==> src/rtl/serial_rx_pkg.sv <==
// Shared types and defaults for the serial byte receive controller.
package serial_rx_pkg;

    // Frame sequencer states: waiting for START, or collecting bits.
    typedef enum logic {
        IDLE  = 1'b0,
        SHIFT = 1'b1
    } rx_state_t;

    localparam int DEFAULT_DATA_WIDTH     = 8;
    localparam int DEFAULT_TIMEOUT_CYCLES = 64;

endpackage

==> src/rtl/shift_reg_en.sv <==
// LSB-first right-shift register: new bits enter at the MSB, so after WIDTH
// shifts the first bit received sits in bit 0.
module shift_reg_en
    import serial_rx_pkg::*;
#(
    parameter int WIDTH = DEFAULT_DATA_WIDTH
) (
    input  logic             clk,
    input  logic             rst_n,
    input  logic             en,
    input  logic             clr,
    input  logic             din,
    output logic [WIDTH-1:0] q
);

    // Clear has priority over shifting so a frame restart never mixes in a bit.
    always_ff @(posedge clk or negedge rst_n) begin
        if (!rst_n) begin
            q <= '0;
        end else if (clr) begin
            q <= '0;
        end else if (en) begin
            q <= {din, q[WIDTH-1:1]};
        end
    end

endmodule

==> src/rtl/serial_byte_rx_ctrl.sv <==
// Frames strobed serial bits into DATA_WIDTH-bit words, enforces an
// inter-bit timeout and hands finished words to a single-entry output buffer.
//
// Output handshake: DATA_OUT is a word only while DATA_VALID is high, and it
// is held stable until the cycle in which DATA_VALID and DATA_READY are both
// high; that cycle's rising edge consumes it. A word finishing in that same
// cycle replaces it and DATA_VALID stays high.
module serial_byte_rx_ctrl
    import serial_rx_pkg::*;
#(
    parameter int DATA_WIDTH     = DEFAULT_DATA_WIDTH,
    parameter int TIMEOUT_CYCLES = DEFAULT_TIMEOUT_CYCLES
) (
    input  logic                  CLK,
    input  logic                  nRST,
    input  logic                  START,
    input  logic                  BIT_STROBE,
    input  logic                  SERIAL_IN,
    input  logic                  DATA_READY,
    input  logic                  CLR_OVR,
    output logic [DATA_WIDTH-1:0] DATA_OUT,
    output logic                  DATA_VALID,
    output logic                  BUSY,
    output logic                  FRAME_ERR,
    output logic                  OVERRUN,
    output logic                  DBG_STATE
);

    localparam int BCW  = $clog2(DATA_WIDTH + 1);
    localparam int TCW  = (TIMEOUT_CYCLES > 0) ? $clog2(TIMEOUT_CYCLES + 1) : 1;
    // Abort happens on the cycle the idle count would reach the limit.
    localparam int TLIM = (TIMEOUT_CYCLES > 0) ? TIMEOUT_CYCLES - 1 : 0;

    rx_state_t             state;
    logic [BCW-1:0]        bit_cnt;
    logic [TCW-1:0]        tmo_cnt;
    logic [DATA_WIDTH-1:0] shreg;
    logic [DATA_WIDTH-1:0] word_next;
    logic                  shift_en;
    logic                  last_bit;
    logic                  timeout_hit;
    logic                  can_load;
    logic                  shreg_lsb_unused;

    // A strobe only shifts inside a frame and never on a restart cycle.
    assign shift_en = (state == SHIFT) && BIT_STROBE && !START;

    shift_reg_en #(
        .WIDTH (DATA_WIDTH)
    ) u_shift (
        .clk   (CLK),
        .rst_n (nRST),
        .en    (shift_en),
        .clr   (START),
        .din   (SERIAL_IN),
        .q     (shreg)
    );

    // The finished word is the post-shift value, taken directly so that it
    // can reach the buffer on the same edge as the final strobe.
    assign word_next        = {SERIAL_IN, shreg[DATA_WIDTH-1:1]};
    assign shreg_lsb_unused = shreg[0];

    assign last_bit    = shift_en && (bit_cnt == BCW'(DATA_WIDTH - 1));
    assign timeout_hit = (TIMEOUT_CYCLES != 0) && (state == SHIFT) && !START &&
                         !BIT_STROBE && (tmo_cnt == TCW'(TLIM));
    assign can_load    = !DATA_VALID || DATA_READY;

    assign BUSY      = (state == SHIFT);
    assign DBG_STATE = state;

    // Frame sequencer with its counters and all registered outputs; later
    // assignments win, so an overrun set beats a same-cycle clear.
    always_ff @(posedge CLK or negedge nRST) begin
        if (!nRST) begin
            state      <= IDLE;
            bit_cnt    <= '0;
            tmo_cnt    <= '0;
            DATA_OUT   <= '0;
            DATA_VALID <= 1'b0;
            FRAME_ERR  <= 1'b0;
            OVERRUN    <= 1'b0;
        end else begin
            FRAME_ERR <= 1'b0;
            if (DATA_VALID && DATA_READY) begin
                DATA_VALID <= 1'b0;
            end
            if (CLR_OVR) begin
                OVERRUN <= 1'b0;
            end
            unique case (state)
                IDLE: begin
                    if (START) begin
                        state   <= SHIFT;
                        bit_cnt <= '0;
                        tmo_cnt <= '0;
                    end
                end
                SHIFT: begin
                    if (START) begin
                        bit_cnt <= '0;
                        tmo_cnt <= '0;
                    end else if (BIT_STROBE) begin
                        tmo_cnt <= '0;
                        if (last_bit) begin
                            state   <= IDLE;
                            bit_cnt <= '0;
                            if (can_load) begin
                                DATA_OUT   <= word_next;
                                DATA_VALID <= 1'b1;
                            end else begin
                                OVERRUN <= 1'b1;
                            end
                        end else begin
                            bit_cnt <= bit_cnt + BCW'(1);
                        end
                    end else if (timeout_hit) begin
                        state     <= IDLE;
                        bit_cnt   <= '0;
                        tmo_cnt   <= '0;
                        FRAME_ERR <= 1'b1;
                    end else if (tmo_cnt != '1) begin
                        tmo_cnt <= tmo_cnt + TCW'(1);
                    end
                end
                default: begin
                    state <= IDLE;
                end
            endcase
        end
    end

endmodule
==> config.mk <==
export PLATFORM = asap7
export DESIGN_NAME = serial_byte_rx_ctrl
export DESIGN_NICKNAME = d
export VERILOG_FILES = /design/src/rtl/serial_rx_pkg.sv /design/src/rtl/shift_reg_en.sv /design/src/rtl/serial_byte_rx_ctrl.sv
export SDC_FILE = /design/constraint.sdc
export NUM_CORES = 1
export LEC_CHECK = 0
export ABC_AREA = 1
export ABC_CLOCK_PERIOD_IN_PS = 696
export BUFFER_PORTS_ARGS = -buffer_cell BUFx4_ASAP7_75t_R
export CAP_MARGIN = 40
export CORE_UTILIZATION = 55
export CORNER = WC
export CTS_CLUSTER_DIAMETER = 25
export CTS_CLUSTER_SIZE = 8
export DETAILED_ROUTE_END_ITERATION = 8
export PLACE_DENSITY = 0.76
export SYNTH_ARGS = -nofsm -noshare
export SYNTH_HDL_FRONTEND = slang
export SYNTH_HIERARCHICAL = 1
export SYNTH_MINIMUM_KEEP_SIZE = 0
export SYNTH_SLANG_ARGS = --single-unit
==> constraint.sdc <==
# times in ps, capacitances in fF
create_clock -name CLK -period 696 [get_ports CLK]
set_input_delay 34.8 -clock CLK [delete_from_list [all_inputs] [get_ports CLK]]
set_output_delay 34.8 -clock CLK [all_outputs]
set_load 2 [all_outputs]
==> run metrics, run 1 <==
Die H=8.976 um; largest net degree at the start of global routing=31; min cycle time layout=428.7 ps; Worst slew margin=0.3579; CP Max Fanout=12; die area=80.57 um^2; measured slew at the worst slew-check pin=205.5 ps; Int Power=34.95 uW; Worst setup SP type=register; Worst setup EP type=register; Residual DRC=0; placed cell count=274; GR Layer Usage M4=0.02623; total CTS buffers=5; die width=8.976 um; I/O pins=20; Req. time, crit path=738 ps; IO Port Bufs=19; grt M3 use=0.1396; VDD IR-drop max=0.5043 mV; core area=46.66 um^2; Mapped Area=26.77 um^2; sw frac=0.3411; clock share of power=0.410; sequential share of power=0.449; period utilisation layout=0.6160; post_cts resized=0; first-pass GRT wire length=698 um; diode count=0; Initial Utilization=0.5738; Final Setup Violations=0; final wirelength=408 um; H-Tree Depth=2; Clock Tree Buf Depth=2; LEAKAGE=0.3156 uW; Max Cap Viol=0; post-CTS setup buffer count=0; switching pwr=18.26 uW; DR vias=1657; WL/cell=1.427 um; Final Hold Fails=0; pwr/cell area=1701 mW/mm^2; R2R setup slack=267 ps; clock transition at the registers of the reported paths=41 ps; total clock sinks=30; critical path data arrival time=471 ps; slowest cell delay on critical path=123 ps; Worst R2R Path Depth=4; GP Congestion=0.5337; gr usage total=0.07016; critical path cell sequence=NOR3x2 -> NAND3x1 -> OAI21x1 -> NAND2x1; Final ANT Viol Nets=0; Hold Path Depth=4; vias per cell=5.794; post-detail-place hpwl=314.6 um; global route hottest layer=M2; initial DRC count=51; clock latency at the later pin of the worst-skew pair=73 ps; status=completed; router iterations before antenna repair=2; Yosys warnings=33; WS Path Type=register to register; CTS root buf=BUFx2; Gate power share=0.142; TritonCTS clock tree=built; Slowest-stage cell, CP=DFFASRHQNx1; fin nets=244; Setup Skew=6.988 ps; final setup TNS=0 ps; M2 GRT Util=0.1531; P&R area growth vs syn=17.54%; layout cell share with drive strength beyond 1=0.2669; Hold Crit Class=input port to register; Syn Inst Count=183; cts hold-fix bufs=5; global route total overflow=0; fin. max-slew vios=0; syn avg cell area=0.1463 um^2; highest clock rate=2333 MHz; vias in the first global route=1542; cell row count=25; Non-Filler Instances=286; RSZ-0062 raised after global routing=false
[registers in the layout, indices dropped and copies added (netlist names)]
signal and count:
OVERRUN 1, FRAME_ERR 1, DATA_VALID 1, tmo_cnt 7, BUSY 1, bit_cnt 4
u_shift/q 7, DATA_OUT 8
[power by group through the flow]
stage / sequential [uW] / combinational, uW / clock [uW]
final: 24.0 / 7.59 / 21.9
after global routing: 24.0 / 7.98 / 23.3
after global placement: 24.7 / 6.99 / 0
after CTS: 24.0 / 7.50 / 22.2
after detailed placement: 24.8 / 7.13 / 0
after floorplan: 24.5 / 5.88 / 0
[cell usage in the layout (no fill, tap or decap), drive strengths merged, types with 2 or more instances in the layout]
| cell type | count |
|---|---|
| NAND2 | 39 |
| NAND3 | 16 |
| AND2 | 2 |
| TIEHI | 30 |
| DFFASRHQN | 30 |
| OAI21 | 19 |
| NOR3 | 2 |
| AND4 | 2 |
| AOI21 | 10 |
| BUF | 31 |
| XOR2 | 2 |
| INV | 37 |
| NOR2 | 12 |
[critical path: cells and delay by family, from the launching register on]
kind / cells / cell delay, ps
AND/OR/NAND/NOR: 3 / 227
flip-flops: 1 / 123
AO/OA/AOI/OAI: 1 / 37
[stage by stage]
step	hold WS, ps	power [uW]	util	setup slack (ps)	cell area [um^2]
2_1_floorplan	6.552	30.41	-	332.9	27.99
3_3_place_gp	57.56	31.74	0.6534	279.1	30.49
3_5_place_dp	57.38	31.88	0.6534	275.5	30.49
4_1_cts	1.622	53.74	0.6728	269.2	31.39
5_1_grt	6.809	55.35	0.6744	252.2	31.46
6_report	12.78	53.53	0.6744	267.3	31.46
[per-layer routing]
| layer | routed length (um) | share of wire |
|---|---|---|
| M2 | 156 | 0.38 |
| M3 | 210 | 0.51 |
| M4 | 29 | 0.071 |
| M5 | 12 | 0.029 |
| M6 | 0 | 0 |
| M7 | 0 | 0 |
[worst paths after layout]
check	end	from
min	tmo_cnt[2]$_DFFE_PN0P_	BIT_STROBE
min in group asynchronous	DATA_OUT[1]$_DFFE_PN0P_	nRST
min reg2reg	OVERRUN$_DFF_PN0_	OVERRUN$_DFF_PN0_
max reg2reg	DATA_OUT[6]$_DFFE_PN0P_	BUSY$_DFF_PN0_
max in group asynchronous	tmo_cnt[0]$_DFFE_PN0P_	nRST
max	DATA_OUT[6]$_DFFE_PN0P_	BUSY$_DFF_PN0_
[area by class of cell]
class,instances,area (um^2)
Tap cell,50,1.458
Timing Repair Buffer,25,2.377
Tie cell,30,1.312
Fill cell,252,15.19
Multi-Input combinational cell,108,12.51
Sequential cell,30,11.37
Inverter,37,1.895
Clock buffer,6,0.5395
No activity file was read; power rests on OpenSTA's default activity.
==> run 2: changes to the inputs <==
--- a/config.mk
+++ b/config.mk
@@ -5,16 +5,16 @@
 export SDC_FILE = /design/constraint.sdc
 export NUM_CORES = 1
 export LEC_CHECK = 0
-export ABC_AREA = 1
-export ABC_CLOCK_PERIOD_IN_PS = 696
+export ABC_AREA = 0
+export ABC_CLOCK_PERIOD_IN_PS = 380
 export BUFFER_PORTS_ARGS = -buffer_cell BUFx4_ASAP7_75t_R
 export CAP_MARGIN = 40
-export CORE_UTILIZATION = 55
+export CORE_UTILIZATION = 53
 export CORNER = WC
 export CTS_CLUSTER_DIAMETER = 25
 export CTS_CLUSTER_SIZE = 8
 export DETAILED_ROUTE_END_ITERATION = 8
-export PLACE_DENSITY = 0.76
+export PLACE_DENSITY = 0.78
 export SYNTH_ARGS = -nofsm -noshare
 export SYNTH_HDL_FRONTEND = slang
 export SYNTH_HIERARCHICAL = 1
==> constraint.sdc (replaced) <==
# times in ps, capacitances in fF
create_clock -name CLK -period 380 [get_ports CLK]
set_input_delay 19 -clock CLK [delete_from_list [all_inputs] [get_ports CLK]]
set_output_delay 19 -clock CLK [all_outputs]
set_load 2 [all_outputs]
==> run 2 against run 1 <==
The flow now finishes with violations (setup timing); die area is 8.0% lower; clock skew is 0.16 ps higher; critical endpoint is now tmo_cnt[1]$_DFFE_PN0P_; count of clock-buffer cells in the layout is 2 higher; via count is 4.5% lower; wire length is 6.6% lower.
==> run metrics, run 2 <==
switching pwr=60.15 uW (was 18.26 uW); Initial Utilization=0.5468 (was 0.5738); post-detail-place hpwl=275.2 um (was 314.6 um); slowest cell delay on critical path=126 ps (was 123 ps); vias in the first global route=1448 (was 1542); final core occ=0.6925 (was 0.6744); core area=42.34 um^2 (was 46.66 um^2); Multi-input gate area=9.025 um^2 (was 12.51 um^2); H-Tree Depth=2 (unchanged); status=finished, violations left (was completed); LEAKAGE=0.3089 uW (was 0.3156 uW); r2r endpoint=tmo_cnt[1]$_DFFE_PN0P_ (was DATA_OUT[6]$_DFFE_PN0P_); die area=74.11 um^2 (was 80.57 um^2); Final ANT Viol Nets=0 (unchanged); VDD IR-drop max=1.541 mV (was 0.5043 mV); initial DRC count=25 (was 51); RSZ-0062 raised after global routing=true (was false); Syn Inst Count=161 (was 183); GR Layer Usage M4=0.01920 (was 0.02623); Yosys warnings=33 (unchanged); IO Port Bufs=19 (unchanged); Final Setup Violations=2 (was 0); fin. max-slew vios=0 (unchanged); Int Power=131.8 uW (was 34.95 uW); critical path cell sequence=OR3x2 -> OR4x2 -> OA211x2 -> NAND2x2 (was NOR3x2 -> NAND3x1 -> OAI21x1 -> NAND2x1); failing checks=setup timing; biggest regs=DATA_OUT: 8 flops, tmo_cnt: 7 flops, u_shift/q: 7 flops (unchanged); CTS root buf=BUFx2 (unchanged); sequential share of power=0.407 (was 0.449); Fill cells=219 (was 252); worst setup path endpoint=tmo_cnt[1]$_DFFE_PN0P_ (was DATA_OUT[6]$_DFFE_PN0P_); Residual DRC=0 (unchanged); Reg2Reg Launch Point=BUSY$_DFF_PN0_ (unchanged); Mapped Area=23.15 um^2 (was 26.77 um^2); Setup Skew=7.150 ps (was 6.988 ps); final worst slack=-2.006 ps (was 267.3 ps); CP Max Fanout=6 (was 12); WL/cell=1.371 um (was 1.427 um); Critical Path Source=BUSY$_DFF_PN0_ (unchanged); GP Congestion=0.5349 (was 0.5337); commonest non-fill, non-tap cell in the layout=INVx1 (was NAND2x1); Hold Crit Class=input port to register (unchanged); Worst setup EP type=register (unchanged); Clock Tree Buf Depth=2 (unchanged); TritonCTS clock tree=built (unchanged); period utilisation layout=1.005 (was 0.6160); measured slew at the worst slew-check pin=198.3 ps (was 205.5 ps); Slowest-stage cell, CP=DFFASRHQNx1 (unchanged); Critical path buffers and inverters=0 (unchanged); total CTS buffers=5 (unchanged); Worst slew margin=0.3802 (was 0.3579); P&R area growth vs syn=26.64% (was 17.54%); I/O pins=20 (unchanged); critical path data arrival time=430 ps (was 471 ps); max reg flops=8 (unchanged); WS Path Type=register to register (unchanged); R2R setup slack=-2 ps (was 267 ps); fin nets=236 (was 244); syn avg cell area=0.1438 um^2 (was 0.1463 um^2); largest net degree at the start of global routing=31 (unchanged); Worst R2R Path Depth=4 (unchanged); Worst setup SP type=register (unchanged); Tot Pwr=192.3 uW (was 53.53 uW); cell family with most CP delay=simple AND/OR/NAND/NOR gates (unchanged); router iterations before antenna repair=3 (was 2); highest clock rate=2618 MHz (was 2333 MHz); Gate power share=0.319 (was 0.142); WP depth=4 (unchanged); min cycle time layout=382.0 ps (was 428.7 ps); vias per cell=5.691 (was 5.794); M2 GRT Util=0.1456 (was 0.1531); clock transition at the registers of the reported paths=45 ps (was 41 ps); layout cell share with drive strength beyond 1=0.3913 (was 0.2669); clock share of power=0.273 (was 0.410); cell row count=24 (was 25); gr usage total=0.06665 (was 0.07016); most frequent cells in the layout=INVx1, DFFASRHQNx1, TIEHIx1 (was NAND2x1, DFFASRHQNx1, TIEHIx1); global route hottest layer=M2 (unchanged); final wirelength=381 um (was 408 um); Final Hold Fails=0 (unchanged); total clock sinks=30 (unchanged); DR vias=1582 (was 1657); hold_sp=DATA_READY (was BIT_STROBE); die width=8.609 um (was 8.976 um); first-pass GRT wire length=640 um (was 698 um); diode count=0 (unchanged); Reg with most FFs=DATA_OUT (unchanged); pwr/cell area=6558 mW/mm^2 (was 1701 mW/mm^2); grt M3 use=0.1304 (was 0.1396); Sequential Area=11.37 um^2 (unchanged); global route total overflow=0 (unchanged); Req. time, crit path=428 ps (was 738 ps); sw frac=0.3128 (was 0.3411); Die H=8.609 um (was 8.976 um); Max Cap Viol=0 (unchanged); clock latency at the later pin of the worst-skew pair=75 ps (was 73 ps)
==> run 2: how the worst min path moves through the flow <==
| stage | end | slack (ps) | cells past startpoint |
|---|---|---|---|
| detailed placement | OVERRUN$_DFF_PN0_ | 42 | 2 |
| floorplan | BUSY$_DFF_PN0_ | -9 | 0 |
| finish | DATA_VALID$_DFF_PN0_ | 9 | 4 |
| global route | DATA_OUT[7]$_DFFE_PN0P_ | 6 | 3 |
| global placement | OVERRUN$_DFF_PN0_ | 42 | 2 |
| CTS | bit_cnt[0]$_DFFE_PN0P_ | 6 | 4 |
==> run 2: power by group through the flow <==
stage | combinational, uW | sequential (uW) | clock, uW
floorplan | 38.4 | 82.2 | 0
global placement | 59.3 | 79.6 | 0
detailed placement | 60.3 | 80.0 | 0
CTS | 61.3 | 78.3 | 53.3
global route | 64.7 | 79.1 | 54.9
finish | 61.4 | 78.3 | 52.5
==> run 2: layout make-up <==
cell class / count / area share
Multi-Input combinational cell: 86 / 0.3078
Tap cell: 48 / 0.04774
Sequential cell: 30 / 0.3879
Tie cell: 30 / 0.04475
Timing Repair Buffer: 45 / 0.1377
Inverter: 31 / 0.04625
Clock buffer: 8 / 0.02785
==> run 2: layer usage <==
metal,part of all wire,wire (um)
M2,0.38,144
M3,0.51,194
M4,0.079,30
M5,0.031,12
M6,0,0
M7,0,0
==> run 2: timing repair <==
action	4_1_cts	5_1_grt
pin swaps	1	2
setup buffers	0	4
hold buffers	7	0
endpoints found under the setup margin	2	16
gates resized for setup	1	4
hold endpoints to repair	33	0
==> run 2: worst register-to-register path: stages, from the launching register on <==
cell and delay, ps:
DFFASRHQNx1 126, OR3x2 70, OR4x2 78, OA211x2 66, NAND2x2 17
==> run 2: stage by stage <==
stage	instances	instance area [um^2]	hold WS (ps)	setup TNS (ps)	setup slack [ps]
floorplan	189	24.67	-9.248	-34.66	-21.97
global route	278	29.32	5.819	-58.97	-8.947
global placement	259	27.54	41.76	0	10.94
detailed placement	259	27.54	42.05	0	4.231
CTS	274	28.88	5.832	0	0.2143
finish	278	29.32	8.857	-3.530	-2.006
==> run 3: changes to the inputs <==
--- a/config.mk
+++ b/config.mk
@@ -15,6 +15,7 @@
 export CTS_CLUSTER_SIZE = 8
 export DETAILED_ROUTE_END_ITERATION = 8
 export PLACE_DENSITY = 0.78
+export REMOVE_ABC_BUFFERS = 1
 export SYNTH_ARGS = -nofsm -noshare
 export SYNTH_HDL_FRONTEND = slang
 export SYNTH_HIERARCHICAL = 1
==> run 3 against run 2 <==
Sequential share of layout area up 0.31 points; register-to-register slack improved by 10 ps; clock power grew 3.8%; non-clock buffer count is 1 lower; the flow now finishes without violations; hold slack got worse by 3.6 ps; setup slack better by 10 ps; utilization decreased by 0.55 points; first-iteration DRC count is 56% lower; clock skew rose by 0.39 ps.
==> run metrics, run 3 (same netlist as run 2, synthesis figures left out) <==
Initial Utilization=0.5468 (unchanged); R2R setup slack=8 ps (was -2 ps); M2 Wirelength=132 um (was 144 um); Setup Skew=7.543 ps (was 7.150 ps); first-pass GRT wire length=635 um (was 640 um); Max Cap Viol=0 (unchanged); initial DRC count=11 (was 25); total clock sinks=30 (unchanged); critical path data arrival time=417 ps (was 430 ps); most frequent cells in the layout=INVx1, DFFASRHQNx1, TIEHIx1 (unchanged); Final Hold Fails=0 (unchanged); die area=74.11 um^2 (unchanged); LEAKAGE=0.3061 uW (was 0.3089 uW); Final Setup Violations=0 (was 2); Multi-input gate area=8.850 um^2 (was 9.025 um^2); M3 Wirelength=198 um (was 194 um); clock transition at the registers of the reported paths=49 ps (was 45 ps); Non-Filler Instances=277 (was 278); period utilisation layout=0.9786 (was 1.005); post-detail-place hpwl=278.3 um (was 275.2 um); M2 GRT Util=0.1382 (was 0.1456); WS Path Type=register to register (unchanged); measured slew at the worst slew-check pin=196.7 ps (was 198.3 ps); clock latency at the later pin of the worst-skew pair=76 ps (was 75 ps); VDD IR-drop max=1.467 mV (was 1.541 mV); final core occ=0.6870 (was 0.6925); final hold slack=5.284 ps (was 8.857 ps); RSZ-0062 raised after global routing=true (unchanged); fin. max-slew vios=0 (unchanged); Residual DRC=0 (unchanged); Fill cells=219 (unchanged); final wirelength=372 um (was 381 um); diode count=0 (unchanged); Final ANT Viol Nets=0 (unchanged); highest clock rate=2689 MHz (was 2618 MHz); IO Port Bufs=19 (unchanged); layout cell share with drive strength beyond 1=0.3755 (was 0.3913); status=completed (was finished, violations left); WL/cell=1.343 um (was 1.371 um); placed cell count=259 (unchanged); Worst setup SP type=register (unchanged); Reg with most FFs=DATA_OUT (unchanged); global route hottest layer=M2 (unchanged); Worst setup EP type=register (unchanged); router iterations before antenna repair=4 (was 3); die width=8.609 um (unchanged); Die H=8.609 um (unchanged); fin nets=235 (was 236); GR Layer Usage M4=0.02194 (was 0.01920); grt M3 use=0.1338 (was 0.1304); total CTS buffers=5 (unchanged); CTS root buf=BUFx2 (unchanged); biggest regs=DATA_OUT: 8 flops, tmo_cnt: 7 flops, u_shift/q: 7 flops (unchanged); TritonCTS clock tree=built (unchanged); Worst slew margin=0.3852 (was 0.3802); largest net degree at the start of global routing=31 (unchanged); pwr/cell area=6621 mW/mm^2 (was 6558 mW/mm^2); M4 wire len=30 um (unchanged); cell row count=24 (unchanged); H-Tree Depth=2 (unchanged); max reg flops=8 (unchanged); I/O pins=20 (unchanged); commonest non-fill, non-tap cell in the layout=INVx1 (unchanged); gr usage total=0.06521 (was 0.06665); vias in the first global route=1500 (was 1448); Hold Crit Class=input port to register (unchanged); Req. time, crit path=426 ps (was 428 ps); core area=42.34 um^2 (unchanged); global route total overflow=0 (unchanged); Clock Tree Buf Depth=2 (unchanged); P&R area growth vs syn=25.63% (was 26.64%); GP Congestion=0.4827 (was 0.5349); Sequential Area=11.37 um^2 (unchanged); DR vias=1588 (was 1582); vias per cell=5.733 (was 5.691); min cycle time layout=371.9 ps (was 382.0 ps); CP Max Fanout=5 (was 6)
## run 3: per-layer routing
metal	share of wire	up-vias
M7	0	-
M6	0	0
M5	0.032	0
M4	0.081	23
M3	0.53	81
M2	0.35	872
M1	-	612
## run 3: through the flow
stage                     power (uW)  instance area [um^2]  setup TNS [ps]  worst slack (ps)
after floorplan                116.4                 22.89          -453.9            -44.31
after global placement         137.6                 27.43               0             3.191
after detailed placement       138.8                 27.43          -1.690            -1.690
after CTS                      193.2                 28.85               0             5.302
after global routing           198.8                 29.09          -1.757            -1.757
final                          192.6                 29.09               0             8.125
## run 3: where the power goes
part / total, uW / internal [uW] / switching, uW
sequential: 77.6 / 70.2 / 7.33
combinational: 60.5 / 32.9 / 27.3
clock: 54.5 / 28.6 / 25.9
## run 3: worst max-delay path, cell delays in order (launching register included)
cell	delay, ps
DFFASRHQNx1	118
OR3x2	71
OR4x2	73
BUFx6f	33
AND3x1	27
OAI22x1	20
## run 3: final timing paths
check                                        from                 endpoint  cells past startpoint
hold reg to reg            tmo_cnt[5]$_DFFE_PN0P_   tmo_cnt[5]$_DFFE_PN0P_                      1
max in group asynchronous                    nRST           BUSY$_DFF_PN0_                      3
min in group asynchronous                    nRST  DATA_OUT[1]$_DFFE_PN0P_                      3
setup / recovery                   BUSY$_DFF_PN0_   tmo_cnt[2]$_DFFE_PN0P_                      5
hold / removal                         DATA_READY     DATA_VALID$_DFF_PN0_                      4
setup reg to reg                   BUSY$_DFF_PN0_   tmo_cnt[2]$_DFFE_PN0P_                      5
## run 3: area by class of cell
type / instances / share of cell area
well taps: 48 / 0.04812
inverters: 31 / 0.04662
multi-input cells: 86 / 0.3043
flip-flops and latches: 30 / 0.3910
repair buffers: 44 / 0.1358
tie cells: 30 / 0.04511
clock inverters: 1 / 0.002506
clock buffers: 7 / 0.02657
## run 3: timing repair
action | CTS | global route
cloned | 0 | 0
pin swaps | 0 | 2
resized for setup | 0 | 2
hold endpoints to repair | 33 | 0
setup endpoints to repair | 10 | 8
setup buffers | 1 | 2
hold buffers | 7 | 0
